===== src/rtl/pipe_pkg.sv =====
// Shared constants and helpers for the elastic pipeline register chain.
package pipe_pkg;

    localparam int PIPE_DEFAULT_WIDTH = 32;
    localparam int PIPE_DEFAULT_DEPTH = 2;

    // Occupancy must count 0..DEPTH+1 when the optional skid entry is present.
    function automatic int pipe_occ_width(input int depth);
        return $clog2(depth + 2);
    endfunction

endpackage


===== src/rtl/pipe_slot.sv =====
// One elastic stage: a valid bit plus payload. Payload only changes when a
// valid entry is loaded, so empty stages keep their last value.
module pipe_slot
    import pipe_pkg::*;
#(
    parameter int WIDTH = PIPE_DEFAULT_WIDTH
) (
    input  logic             clk,
    input  logic             rst,
    input  logic             clear,
    input  logic             load,
    input  logic             src_valid,
    input  logic [WIDTH-1:0] src_data,
    output logic             valid,
    output logic [WIDTH-1:0] data
);

    always_ff @(posedge clk) begin
        if (rst) begin
            valid <= 1'b0;
            data  <= '0;
        end else begin
            if (clear) begin
                valid <= 1'b0;
            end else if (load) begin
                valid <= src_valid;
            end
            if (!clear && load && src_valid) begin
                data <= src_data;
            end
        end
    end

endmodule


===== src/rtl/pipe_elastic_chain.sv =====
// Elastic register chain of DEPTH stages with bubble collapsing and flush.
// Define PIPE_ELASTIC_SKID_EN to add a one-entry input skid that registers in_ready.
//
// Handshake: a transfer happens on a rising edge where valid && ready are both
// high; valid never depends on ready, and in_ready may depend on out_ready
// combinationally only when the skid entry is not built in.
module pipe_elastic_chain
    import pipe_pkg::*;
#(
    parameter int WIDTH = PIPE_DEFAULT_WIDTH,
    parameter int DEPTH = PIPE_DEFAULT_DEPTH
) (
    input  logic                              clk,
    input  logic                              rst,
    input  logic                              flush,
    input  logic                              in_valid,
    output logic                              in_ready,
    input  logic [WIDTH-1:0]                  in_data,
    output logic                              out_valid,
    input  logic                              out_ready,
    output logic [WIDTH-1:0]                  out_data,
    output logic [pipe_occ_width(DEPTH)-1:0]  occupancy
);

    localparam int OCC_W = pipe_occ_width(DEPTH);

    logic [DEPTH-1:0] valid;
    logic [WIDTH-1:0] data [DEPTH];
    logic [DEPTH:0]   adv;
    logic [DEPTH-1:0] src_valid;
    logic [WIDTH-1:0] src_data [DEPTH];
    logic             in_fire;
    logic             out_fire;
    logic             head_valid;
    logic [WIDTH-1:0] head_data;

    // A stage may take new contents when it is empty or its contents move on.
    always_comb begin
        adv        = '0;
        adv[DEPTH] = out_ready;
        for (int i = DEPTH - 1; i >= 0; i--) begin
            adv[i] = !valid[i] || adv[i+1];
        end
    end

`ifdef PIPE_ELASTIC_SKID_EN
    logic             skid_valid;
    logic [WIDTH-1:0] skid_data;

    assign in_ready   = !skid_valid && !flush;
    assign in_fire    = in_valid && in_ready;
    assign head_valid = skid_valid || in_fire;
    assign head_data  = skid_valid ? skid_data : in_data;

    // in_fire implies the skid is empty, so fill and drain never coincide.
    always_ff @(posedge clk) begin
        if (rst) begin
            skid_valid <= 1'b0;
            skid_data  <= '0;
        end else if (flush) begin
            skid_valid <= 1'b0;
        end else if (skid_valid && adv[0]) begin
            skid_valid <= 1'b0;
        end else if (in_fire && !adv[0]) begin
            skid_valid <= 1'b1;
            skid_data  <= in_data;
        end
    end
`else
    assign in_ready   = adv[0] && !flush && !rst;
    assign in_fire    = in_valid && in_ready;
    assign head_valid = in_fire;
    assign head_data  = in_data;
`endif

    always_comb begin
        src_valid[0] = head_valid;
        src_data[0]  = head_data;
        for (int i = 1; i < DEPTH; i++) begin
            src_valid[i] = valid[i-1];
            src_data[i]  = data[i-1];
        end
    end

    for (genvar g = 0; g < DEPTH; g++) begin : g_stage
        pipe_slot #(
            .WIDTH(WIDTH)
        ) u_slot (
            .clk      (clk),
            .rst      (rst),
            .clear    (flush),
            .load     (adv[g]),
            .src_valid(src_valid[g]),
            .src_data (src_data[g]),
            .valid    (valid[g]),
            .data     (data[g])
        );
    end

    assign out_valid = valid[DEPTH-1];
    assign out_data  = data[DEPTH-1];
    assign out_fire  = out_valid && out_ready;

    always_ff @(posedge clk) begin
        if (rst || flush) begin
            occupancy <= '0;
        end else begin
            case ({in_fire, out_fire})
                2'b10:   occupancy <= occupancy + OCC_W'(1);
                2'b01:   occupancy <= occupancy - OCC_W'(1);
                default: occupancy <= occupancy;
            endcase
        end
    end

endmodule


===== config.mk =====
export PLATFORM = ihp-sg13g2
export DESIGN_NAME = pipe_elastic_chain
export DESIGN_NICKNAME = d
export VERILOG_FILES = /design/src/rtl/pipe_pkg.sv /design/src/rtl/pipe_slot.sv /design/src/rtl/pipe_elastic_chain.sv
export SDC_FILE = /design/constraint.sdc
export NUM_CORES = 1
export LEC_CHECK = 0
export ABC_AREA = 1
export BUFFER_PORTS_ARGS = -buffer_cell sg13g2_buf_2
export CORE_ASPECT_RATIO = 1.4
export CORE_MARGIN = 20
export CORE_UTILIZATION = 58
export CTS_CLUSTER_DIAMETER = 80
export DETAILED_ROUTE_END_ITERATION = 6
export MAX_ROUTING_LAYER = Metal4
export PLACE_DENSITY = 0.95
export SLEW_MARGIN = 25
export SYNTH_ARGS = -nofsm -noshare
export SYNTH_HDL_FRONTEND = slang
export SYNTH_SLANG_ARGS = --single-unit
export TNS_END_PERCENT = 5

===== constraint.sdc =====
create_clock -name clk -period 1.4 [get_ports clk]
set_input_delay 0.28 -clock clk [delete_from_list [all_inputs] [get_ports clk]]
set_output_delay 0.28 -clock clk [all_outputs]
set_load 0.01 [all_outputs]

# After elaboration in Yosys (flattened, before gate mapping)
# Cells that the tools add are included.
[classes]
add_sub_neg = 2
n_reduce_logical = 16
eq_ne = 2
n_mux = 1
[ops]
columns = ["operator", "n"]
rows = [
  ["$logic_and A1 B1 Y1", 7],
  ["$logic_not A1 Y1", 4],
  ["$pmux W2 S2", 1],
  ["$logic_or A1 B1 Y1", 3],
  ["$add A2 B1 Y2 const B", 1],
  ["$eq A2 B1 Y1 const B", 1],
  ["$eq A2 B2 Y1 const B", 1],
  ["$reduce_bool A2 Y1", 1],
  ["$reduce_or A2 Y1", 1],
  ["$sub A2 B1 Y2 const B", 1],
]
[word_totals]
input_bits = 37
out_inout_bits = 36
reg_bits = 68
word_cells = 26

# Logic depth before layout (Yosys ltp)
# Gate-level depths: netlist (run 1).
[logic_depth]
depth_word = 8
mapped_depth = 8
mapped_depth_nobuf = 8

# Cells and area by module
# From an unflattened synthesis (run 1), not the netlist that was laid out.
[hier_totals]
cells_unflattened = 449
hier_area_um2 = 7241.3
[by_module_without_submodules]
columns = ["module", "area_per_inst_um2", "cells_each", "n_inst"]
rows = [
  ["pipe_slot", 3461.9, 212, 2],
  ["pipe_elastic_chain", 317.5, 25, 1],
]

# Worst setup path before layout (run 1)
# No wires, ideal clock.
[synth_path]
kind = "in2reg"
from = "input port rst"
to = "register g_stage[0].u_slot.data[14]"
arrival_time_ns = 0.834
required_ns = 1.277
path_buffers = 2
path_slack_ns = 0.443
setup_time_ns = 0.123
stages = 6
path_cell_list = "nor2_2 > nand3_1 > buf_8 > buf_8 > o21ai_1 > a21oi_1"
[synth_between]
elab_chain_len = 4
[synth_rtl]
columns = ["element", "line", "source"]
rows = [
  ["start, declared", "pipe_elastic_chain.sv:14", "input logic rst,"],
  ["$logic_not A1 Y1", "pipe_elastic_chain.sv:70", "assign in_ready = adv[0] && !flush && !rst;"],
  ["$logic_and A1 B1 Y1", "pipe_elastic_chain.sv:70", ""],
  ["$logic_and A1 B1 Y1", "pipe_elastic_chain.sv:71", "assign in_fire = in_valid && in_ready;"],
  ["$logic_and A1 B1 Y1", "pipe_slot.sv:28", "if (!clear && load && src_valid) begin"],
  ["end signal, assigned", "pipe_slot.sv:29", "data <= src_data;"],
  ["end, declared", "pipe_slot.sv:15", "output logic [WIDTH-1:0] data"],
]
# Parallel ways exist; a longest one is shown, timed or not.
# A chain may end at the register's enable or synchronous reset.

# Worst setup path in the final report (run 1)
[layout_path]
from = "register g_stage[1].u_slot.valid"
to = "output port in_ready"
[layout_between]
elab_chain_len = 5
[layout_rtl]
columns = ["element", "line", "source"]
rows = [
  ["start, declared", "pipe_slot.sv:14", "output logic valid,"],
  ["start signal, assigned", "pipe_slot.sv:26", "valid <= src_valid;"],
  ["$logic_not A1 Y1", "pipe_elastic_chain.sv:42", "adv[i] = !valid[i] || adv[i+1];"],
  ["$logic_or A1 B1 Y1 (2 in series)", "pipe_elastic_chain.sv:42", ""],
  ["$logic_and A1 B1 Y1 (2 in series)", "pipe_elastic_chain.sv:70", ""],
  ["end, declared", "pipe_elastic_chain.sv:17", "output logic in_ready,"],
]
# Every way passes these cells.

==> results of run 1 <==
==> metrics by stage <==
| step | hold slack [ns] | setup slack (ns) | power (mW) |
|---|---|---|---|
| after detailed placement | 0.278 | 0.123 | 2.93 |
| after global placement | 0.274 | 0.225 | 2.91 |
| after floorplan | 0.264 | 0.443 | 2.85 |
| final | 0.155 | 0.200 | 4.33 |
| after global routing | 0.131 | 0.0986 | 4.46 |
| after CTS | 0.137 | 0.189 | 4.35 |
==> layer usage <==
layer,vias to the layer above,wire length (um)
Metal3,68,3510
Metal4,0,505
Metal5,-,0
Metal2,1042,5900
Metal1,1339,-
==> cells by family (layout without fill, tap and decap cells) <==
| group | Yosys count | count (layout) |
|---|---|---|
| buffers and inverters | 120 | 207 |
| AOI/OAI and AO/OA | 131 | 131 |
| and+or+nand+nor | 18 | 18 |
| other | 1 | 68 |
| xor gates and xnor gates | 1 | 1 |
| DFF | 68 | 68 |
==> area by class of cell <==
cell class	instances	area, um^2	share of cell area
clock buffer	17	392	0.0563
inverter	68	370	0.0532
tie	68	494	0.0709
sequential	68	3330	0.479
clock inverter	12	65.3	0.00938
multi-input combinational	150	1360	0.195
timing repair buffer	110	951	0.137
==> layout by cell type, fill, tap and decap left out <==
cell       n
a21oi_1   67
and2_1     1
buf_1     34
buf_2     75
buf_4      1
buf_8     17
dfrbpq_1  68
inv_1     80
nand2_1    7
nand2b_1   2
nand3_1    3
nand3b_1   1
nand4_1    1
nor2_1     2
nor2_2     1
o21ai_1   64
tiehi     68
xnor2_1    1
==> critical path: stages (launching register included) <==
cell and delay (ns):
dfrbpq_1 0.22, nand3_1 0.18, and2_1 0.11, buf_2 0.08
==> final timing paths <==
| check | slack [ns] | start | cells after the start | endpoint |
|---|---|---|---|---|
| worst min register to register | 0.28 | g_stage[1].u_slot.data[27] | 2 | g_stage[1].u_slot.data[27] |
| worst max register to register | 0.25 | g_stage[1].u_slot.valid | 6 | g_stage[0].u_slot.data[23] |
| worst max-delay path | 0.20 | g_stage[1].u_slot.valid | 3 | in_ready |
| worst min-delay path | 0.15 | in_data[28] | 3 | g_stage[0].u_slot.data[28] |
==> registers in the layout (all words and copies together) (netlist names) <==
| name | flops |
|---|---|
| occupancy | 2 |
| g_stage.u_slot.data | 64 |
| g_stage.u_slot.valid | 2 |
==> power breakdown <==
part           total, mW  switching, mW  internal [mW]
combinational      0.187          0.114         0.0732
clock               1.42          0.537          0.885
sequential          2.72         0.0189           2.70
==> results.txt, run 1 <==
# rows = 29
Skew-Pair Late Insertion Delay = 0.33 ns
Antenna Diode Count = 0
Core Box Area = 9000 um^2
Iter 0 DRT Violations = 131
Synth cell count leaders = dfrbpq_1, inv_1, a21oi_1
ANT nets after route = 0
Max clock buf depth = 2
CP startpoint kind = register
H-tree depth = 4
Pleak = 172 nW
WL final = 9910 um
Metal2 GRT Util = 0.216
Sequential-to-total area share from yosys stat = 0.605
Post-Place Cell Area = 6500 um^2
Top post-synthesis cells by area = dfrbpq_1, a21oi_1, o21ai_1
Die Ht = 155 um
Largest family of logic cells by synthesized area = compound AO/OA/AOI/OAI gates
Setup violators final = 0
Synth Flop Type = dfrbpq_1
Biggest area consumer among synthesized cells = dfrbpq_1
GRT overflow = 0
Vias in the first global route = 2414
Tap cells = 0
Vias post-DR = 2449
TritonCTS Buffers = 17
Fin area = 6960 um^2
Hold violation total from the final report = 0
Worst IR Drop VDD = 0.00452 V
Max-fanout violation count = 1
First-pass GRT wire length = 15300 um
Final slew viol count = 0
Critical path class = reg2out
Compound-Gate Fraction of Synth Area = 0.216
Yosys cell types = 17
Cells after DPL = 464
Initial antenna violation count = 0
Final min period = 1.20 ns
Die ar. = 19000 um^2
Final Util = 0.774
Grt Metal3 use = 0.0951
Post-route insts no fill = 493
XOR/XNOR Fraction of Synth Area = 0.00264
Least-Margin Pin Slew = 0.187 ns
Headroom to the max-slew limit = 0.925
Post-CTS setup buffer count = 0
Worst EP arrival = 0.92 ns
CTS Root Cell = buf_4
Post-CTS sizing = 0
Worst setup EP type = primary output
Initial DRT Pass Iterations = 4
Yosys reg bits = 68
CTS tree = done
Synthesized area = 5510 um^2
Max-cap violations = 0
Global Route Usage Sum = 0.103
CTS sink count = 68
TNS Setup = 0 ns
Syn-to-layout area delta = 26.4%
Final nets = 520
Clock Skew = 0.00234 ns
Metal4 usage = 0.00171
Share of layout cells above drive strength 1 = 0.191
Post-route clock period utilization = 0.857
Yosys warns = 1
Unrepaired setup endpoints after global routing = no
Failing checks = max-fanout violations
Simple logic cell fraction of the synthesized area = 0.0280
Syn avg cell area = 16.2 um^2
Filler cell count = 376
Max FO, Critical Path = 4
Worst-path clk slew = 0.03 ns
I/O pins = 73
Busiest layer in global routing = Metal2
Die W = 122 um
Wire per inst = 20.1 um
Hold Crit Class = in2reg
Final Wtd Congestion = 0.657
Area share of the leading cell type in the synthesized netlist = 0.605
I/O Buffers = 72
Power Density = 622 nW/um^2
Number of remaining DRC errors = 0
Cts hold-fix bufs = 0
Detailed placement HPWL = 7950 um
F_max = 834 MHz
Starting Density = 0.612
Mapped Cells = 339
Vias per inst = 4.97
Largest net degree at the start of global routing = 17
Status = complete, but fails checks
Req. time, crit path = 1.12 ns
Post-synthesis mux area share = 0
Power figures use the tool's default switching activity.
==> inputs of run 2 (changes only) <==
--- a/config.mk
+++ b/config.mk
@@ -5,7 +5,6 @@
 export SDC_FILE = /design/constraint.sdc
 export NUM_CORES = 1
 export LEC_CHECK = 0
-export ABC_AREA = 1
 export BUFFER_PORTS_ARGS = -buffer_cell sg13g2_buf_2
 export CORE_ASPECT_RATIO = 1.4
 export CORE_MARGIN = 20
==> run 2 against run 1 <==
Compared with the run above: setup slack worse by 0.022 ns; final cell count decreased by 2.4%; flip-flop and latch count unchanged; hold slack lost 0.050 ns; non-clock buffer count down 9; clock skew increased by 0.0022 ns; total power grew 0.16%; combinational power increased by 6%; the run still ends with max-fanout violations unresolved; critical path depth did not move; maximum frequency is 1.8% lower; core utilization decreased by 6.7 points.
==> results.txt, run 2 <==
Max clock buf depth = 2 (unchanged)
Wire per inst = 22.8 um (+13%)
Antenna Diode Count = 0 (unchanged)
Clock power frac = 0.334 (+0.006)
ANT nets after route = 0 (unchanged)
Filler cell count = 522 (+39%)
Max stage delay cell, worst path = dfrbpq_1
Hold_ws = 0.105 ns (-0.0503 ns)
Syn avg cell area = 19.2 um^2 (+18%)
Number of flip-flops in the largest register = 64 (unchanged)
Most frequent cells in the layout = nand2_2, buf_2, dfrbpq_1, tiehi, a21oi_2
Critical path cell sequence = nand3b_1 > and2_1 > buf_2
CP startpoint kind = register
Power Density = 568 nW/um^2 (-8.7%)
Share of layout cells above drive strength 1 = 0.522 (+0.331)
Hold violation total from the final report = 0 (unchanged)
Fin area = 7640 um^2 (+9.7%)
Worst IR Drop VDD = 0.00494 V (+9.5%)
Setup violators final = 0 (unchanged)
Number of remaining DRC errors = 0 (unchanged)
Largest net degree at the start of global routing = 17 (unchanged)
Clock Skew = 0.00454 ns (+0.00220 ns)
TNS Setup = 0 ns (unchanged)
Die ar. = 21400 um^2 (+13%)
CTS tree = done
Detailed placement HPWL = 8740 um (+10%)
Final nets = 508 (-2.3%)
Skew-Pair Late Insertion Delay = 0.34 ns (about the same)
Sequential-to-total area share from yosys stat = 0.512 (-0.0927)
Core Box Area = 10800 um^2 (+20%)
Yosys reg bits = 68 (unchanged)
First-pass GRT wire length = 16900 um (+10%)
Post-CTS setup buffer count = 0 (unchanged)
Multi-input gate area = 2410 um^2 (+77%)
Req. time, crit path = 1.12 ns (about the same)
Worst EP arrival = 0.94 ns (+0.02 ns)
Final Worst Setup Slack = 0.178 ns (-0.0218 ns)
Post-Place Worst Slack = 0.0836 ns (-0.0390 ns)
I/O pins = 73 (unchanged)
Post-CTS sizing = 0 (unchanged)
Max-fanout violation count = 1 (unchanged)
Post-route clock period utilization = 0.873 (+0.0156)
Tap cells = 0 (unchanged)
Iter 0 DRT Violations = 125 (-4.6%)
Top post-synthesis cells by area = dfrbpq_1, nand2_2, a21oi_2
Net Sw Frac = 0.162 (+0.00761)
Initial antenna violation count = 0 (unchanged)
GRT overflow = 0 (unchanged)
Starting Density = 0.602 (-0.00987)
Global Route Usage Sum = 0.105 (+0.00190)
Vias post-DR = 2382 (-2.7%)
Largest regs = g_stage.u_slot.data: 64 flops, g_stage.u_slot.valid: 2 flops, occupancy: 2 flops
Cells after DPL = 452 (-2.6%)
Post-route insts no fill = 481 (-2.4%)
CTS Root Cell = buf_4
# rows = 32 (+10%)
Critical Path Max Stage Delay = 0.22 ns (about the same)
Final min period = 1.22 ns (+0.0218 ns)
Register area = 3330 um^2 (unchanged)
Hold Crit Class = in2reg
H-tree depth = 4 (unchanged)
Synthesized area = 6500 um^2 (+18%)
F_max = 819 MHz (-1.8%)
Cts hold-fix bufs = 0 (unchanged)
Yosys warns = 1 (unchanged)
Synth cell count leaders = nand2_2, dfrbpq_1, a21oi_2
Mapped Cells = 338 (-0.29%)
Worst Path Buf+Inv = 1 (unchanged)
WL final = 11000 um (+11%)
Net Sw Power = 0.704 mW (+5.1%)
Max FO, Critical Path = 4 (unchanged)
Vias in the first global route = 2582 (+7.0%)
Total Power = 4.34 mW (+0.16%)
Headroom to the max-slew limit = 0.892 (-0.0329)
Die W = 129 um (+5.8%)
Area share of the leading cell type in the synthesized netlist = 0.512 (-0.0927)
CTS sink count = 68 (unchanged)
Synth Flop Type = dfrbpq_1
Post-Place Cell Area = 7180 um^2 (+10%)
Pleak = 242 nW (+41%)
Initial DRT Pass Iterations = 4 (unchanged)
Unrepaired setup endpoints after global routing = no
Cell with the most instances after synthesis = nand2_2
Yosys cell types = 22 (+5)
Critical path class = reg2out
Cell internal pwr = 3.63 mW (-0.74%)
Die Ht = 165 um (+6.4%)
Worst-path clk slew = 0.03 ns (about the same)
Commonest non-fill, non-tap cell in the layout = nand2_2
I/O Buffers = 72 (unchanged)
Failing checks = max-fanout violations
Worst setup EP type = primary output
Final Wtd Congestion = 0.642 (-2.3%)
Final slew viol count = 0 (unchanged)
Vias per inst = 4.95 (-0.31%)
Status = complete, but fails checks
Sequential power share = 0.620 (-0.008)
Max-cap violations = 0 (unchanged)
Gate power share = 0.046 (+0.003)
Largest reg by FF count = g_stage.u_slot.data
Final Util = 0.707 (-0.0666)
Delay-heaviest family, CP = simple AND/OR/NAND/NOR gates
Least-Margin Pin Slew = 0.270 ns (+0.0824 ns)
Biggest area consumer among synthesized cells = dfrbpq_1
TritonCTS Buffers = 17 (unchanged)
Syn-to-layout area delta = 17.4%
[run 2: area by class of cell]
type,count,area share
clock inverters,12,0.00856
multi-input cells,215,0.315
clock buffers,17,0.0513
flip-flops and latches,68,0.436
repair buffers,101,0.124
tie cells,68,0.0646
[run 2: cells by family after synthesis]
kind of cell / share of synthesized area
AND/OR/NAND/NOR: 0.221
flip-flops: 0.512
AO/OA/AOI/OAI: 0.143
buffers and inverters: 0.117
XOR/XNOR: 0.00670
other: 0.00112
[run 2: final timing paths]
check / cells after the start / start / slack (ns) / end
min: 3 / in_data[21] / 0.10 / g_stage[0].u_slot.data[21]
min reg2reg: 2 / g_stage[0].u_slot.data[19] / 0.30 / g_stage[1].u_slot.data[19]
max: 3 / g_stage[0].u_slot.valid / 0.18 / in_ready
max reg2reg: 5 / g_stage[0].u_slot.valid / 0.22 / g_stage[1].u_slot.data[28]
[run 2: power by group through the flow]
| stage | Sequential, mW | Clock (mW) | Combinational, mW |
|---|---|---|---|
| 2_1_floorplan | 2.71 | 0 | 0.152 |
| 3_5_place_dp | 2.72 | 0 | 0.193 |
| 3_3_place_gp | 2.71 | 0 | 0.188 |
| 5_1_grt | 2.69 | 1.56 | 0.217 |
| 4_1_cts | 2.69 | 1.47 | 0.195 |
| 6_report | 2.69 | 1.45 | 0.199 |
[run 2: worst min-delay path, delay by kind of cell]
| family | cells | cell delay [ns] |
|---|---|---|
| compound gates | 1 | 0.04 |
| buf+inv | 1 | 0.06 |
| simple gates | 1 | 0.03 |
[run 2: per-layer routing]
metal / vias up / wire length [um] / GRT usage
Metal3: 30 / 3960 / 0.0941
Metal5: - / 0 / -
Metal1: 1313 / - / -
Metal2: 1039 / 6800 / 0.225
Metal4: 0 / 202 / 0
==> inputs of run 3 (changes only) <==
--- a/config.mk
+++ b/config.mk
@@ -6,9 +6,11 @@
 export NUM_CORES = 1
 export LEC_CHECK = 0
 export BUFFER_PORTS_ARGS = -buffer_cell sg13g2_buf_2
+export CELL_PAD_IN_SITES_DETAIL_PLACEMENT = 1
+export CELL_PAD_IN_SITES_GLOBAL_PLACEMENT = 2
 export CORE_ASPECT_RATIO = 1.4
 export CORE_MARGIN = 20
-export CORE_UTILIZATION = 58
+export CORE_UTILIZATION = 41
 export CTS_CLUSTER_DIAMETER = 80
 export DETAILED_ROUTE_END_ITERATION = 6
 export MAX_ROUTING_LAYER = Metal4
==> run 3 against run 2 <==
Compared with the run above: the flow still finishes with violations (max-fanout violations); sequential power about the same; hold slack better by 0.047 ns; maximum frequency up 2.5%; total power grew 23%; sequential share of layout area shrank 2.7 points; largest cell class unchanged; highest routed layer unchanged.
==> results.txt, run 3 (synthesis results as in run 2) <==
Setup violators final = 0 (unchanged)
Cells after DPL = 458 (+1.3%)
Final nets = 514 (+1.2%)
Vias in the first global route = 2728 (+5.7%)
Number of remaining DRC errors = 0 (unchanged)
Final Worst Setup Slack = 0.208 ns (+0.0292 ns)
Post-route clock period utilization = 0.852 (-0.0209)
Max FO, Critical Path = 7 (+3)
Share of layout cells above drive strength 1 = 0.534 (+0.0121)
Metal4 wire length = 59 um (-71%)
Final Wtd Congestion = 0.627 (-2.2%)
Post-CTS sizing = 0 (unchanged)
Starting Density = 0.427 (-0.175)
Total Power = 5.33 mW (+23%)
TritonCTS Buffers = 17 (unchanged)
Hold_ws = 0.151 ns (+0.0467 ns)
Die ar. = 27700 um^2 (+29%)
CTS tree = done
Largest reg by FF count = g_stage.u_slot.data
Cts hold-fix bufs = 0 (unchanged)
Largest net degree at the start of global routing = 17 (unchanged)
Pleak = 456 nW (+88%)
Worst-path clk slew = 0.03 ns (about the same)
Iter 0 DRT Violations = 102 (-18%)
Final Util = 0.534 (-0.173)
Post-route insts no fill = 487 (+1.2%)
Final min period = 1.19 ns (-0.0292 ns)
Worst setup EP type = register
Largest regs = g_stage.u_slot.data: 64 flops, g_stage.u_slot.valid: 2 flops, occupancy: 2 flops
First-pass GRT wire length = 18600 um (+10%)
CTS sink count = 68 (unchanged)
Max stage delay cell, worst path = nand3_1
Critical path class = reg2reg
Hold Crit Class = in2reg
Status = complete, but fails checks
Worst EP arrival = 1.36 ns (+0.42 ns)
Metal3 routed WL = 4390 um (+11%)
Antenna Diode Count = 0 (unchanged)
Syn-to-layout area delta = 25.1%
Post-Place Worst Slack = -0.0336 ns (-0.117 ns)
Skew-Pair Late Insertion Delay = 0.29 ns (-0.05 ns)
Fin area = 8130 um^2 (+6.5%)
Multi-input gate area = 2410 um^2 (unchanged)
TNS Setup = 0 ns (unchanged)
Critical Path Max Stage Delay = 0.45 ns (+0.23 ns)
Routed Metal2 length = 7300 um (+7.3%)
CP startpoint kind = register
Wire per inst = 24.1 um (+5.8%)
Initial DRT Pass Iterations = 4 (unchanged)
I/O pins = 73 (unchanged)
ANT nets after route = 0 (unchanged)
I/O Buffers = 72 (unchanged)
Post-CTS setup buffer count = 0 (unchanged)
Max clock buf depth = 2 (unchanged)
Register area = 3330 um^2 (unchanged)
Power Density = 656 nW/um^2 (+15%)
GRT overflow = 0 (unchanged)
Vias per inst = 4.89 (-1.2%)
Final slew viol count = 0 (unchanged)
Post-Place Cell Area = 7320 um^2 (+2.0%)
Failing checks = max-fanout violations
Max-fanout violation count = 1 (unchanged)
Clock Skew = 0.00525 ns (+0.000715 ns)
Number of flip-flops in the largest register = 64 (unchanged)
WL final = 11700 um (+7.1%)
Tap cells = 0 (unchanged)
Die W = 146 um (+13%)
Hold violation total from the final report = 0 (unchanged)
H-tree depth = 4 (unchanged)
Max-cap violations = 0 (unchanged)
Detailed placement HPWL = 9100 um (+4.1%)
Vias post-DR = 2382 (unchanged)
Unrepaired setup endpoints after global routing = no
CTS Root Cell = buf_8
# rows = 38 (+19%)
Die Ht = 189 um (+14%)
Commonest non-fill, non-tap cell in the layout = nand2_2
F_max = 839 MHz (+2.5%)
Least-Margin Pin Slew = 0.536 ns (+0.266 ns)
Most frequent cells in the layout = nand2_2, buf_2, dfrbpq_1, tiehi, a21oi_2
Global Route Usage Sum = 0.0861 (-0.0193)
Critical path cell sequence = nand3b_1 > nand3_1 > buf_8 > nand2_1 > a21oi_1
Initial antenna violation count = 0 (unchanged)
Filler cell count = 992 (+90%)
Req. time, crit path = 1.56 ns (+0.44 ns)
Headroom to the max-slew limit = 0.786 (-0.106)
Worst IR Drop VDD = 0.00654 V (+32%)
Core Box Area = 15200 um^2 (+41%)
run 3: cell count changes in the layout (fill, tap and decap cells not counted), sizes merged:
cell and delta:
buf +6
run 3: worst paths after layout:
kind                                  start                    endpoint  slack [ns]  cells past startpoint
setup reg to reg    g_stage[1].u_slot.valid  g_stage[0].u_slot.data[31]        0.21                      5
hold reg to reg   g_stage[0].u_slot.data[7]   g_stage[0].u_slot.data[7]        0.30                      2
hold / removal                   in_data[5]   g_stage[0].u_slot.data[5]        0.15                      3
setup / recovery    g_stage[1].u_slot.valid  g_stage[0].u_slot.data[31]        0.21                      5
run 3: layout make-up:
| cell class | count | area share |
|---|---|---|
| Clock buffer | 17 | 0.0921 |
| Clock inverter | 12 | 0.00803 |
| Multi-Input combinational cell | 215 | 0.296 |
| Sequential cell | 68 | 0.410 |
| Tie cell | 68 | 0.0607 |
| Timing Repair Buffer | 107 | 0.134 |
run 3: worst max-delay path, delay by kind of cell (launching register included):
family                 cells  cell delay [ns]
flip-flops                 1             0.20
AND/OR/NAND/NOR            3             0.58
buffers and inverters      1             0.21
AO/OA/AOI/OAI              1             0.07
run 3: metal layers:
metal   global-route usage  up-vias  share of wire
Metal1                   -     1327              -
Metal2               0.175     1044           0.62
Metal3              0.0841       11           0.37
Metal4                   0        0         0.0050
Metal5                   -        -              0
run 3: power by group:
part | total (mW) | internal, mW | switching, mW
Clock | 2.43 | 1.73 | 0.699
Sequential | 2.69 | 2.68 | 0.0171
Combinational | 0.210 | 0.0847 | 0.126
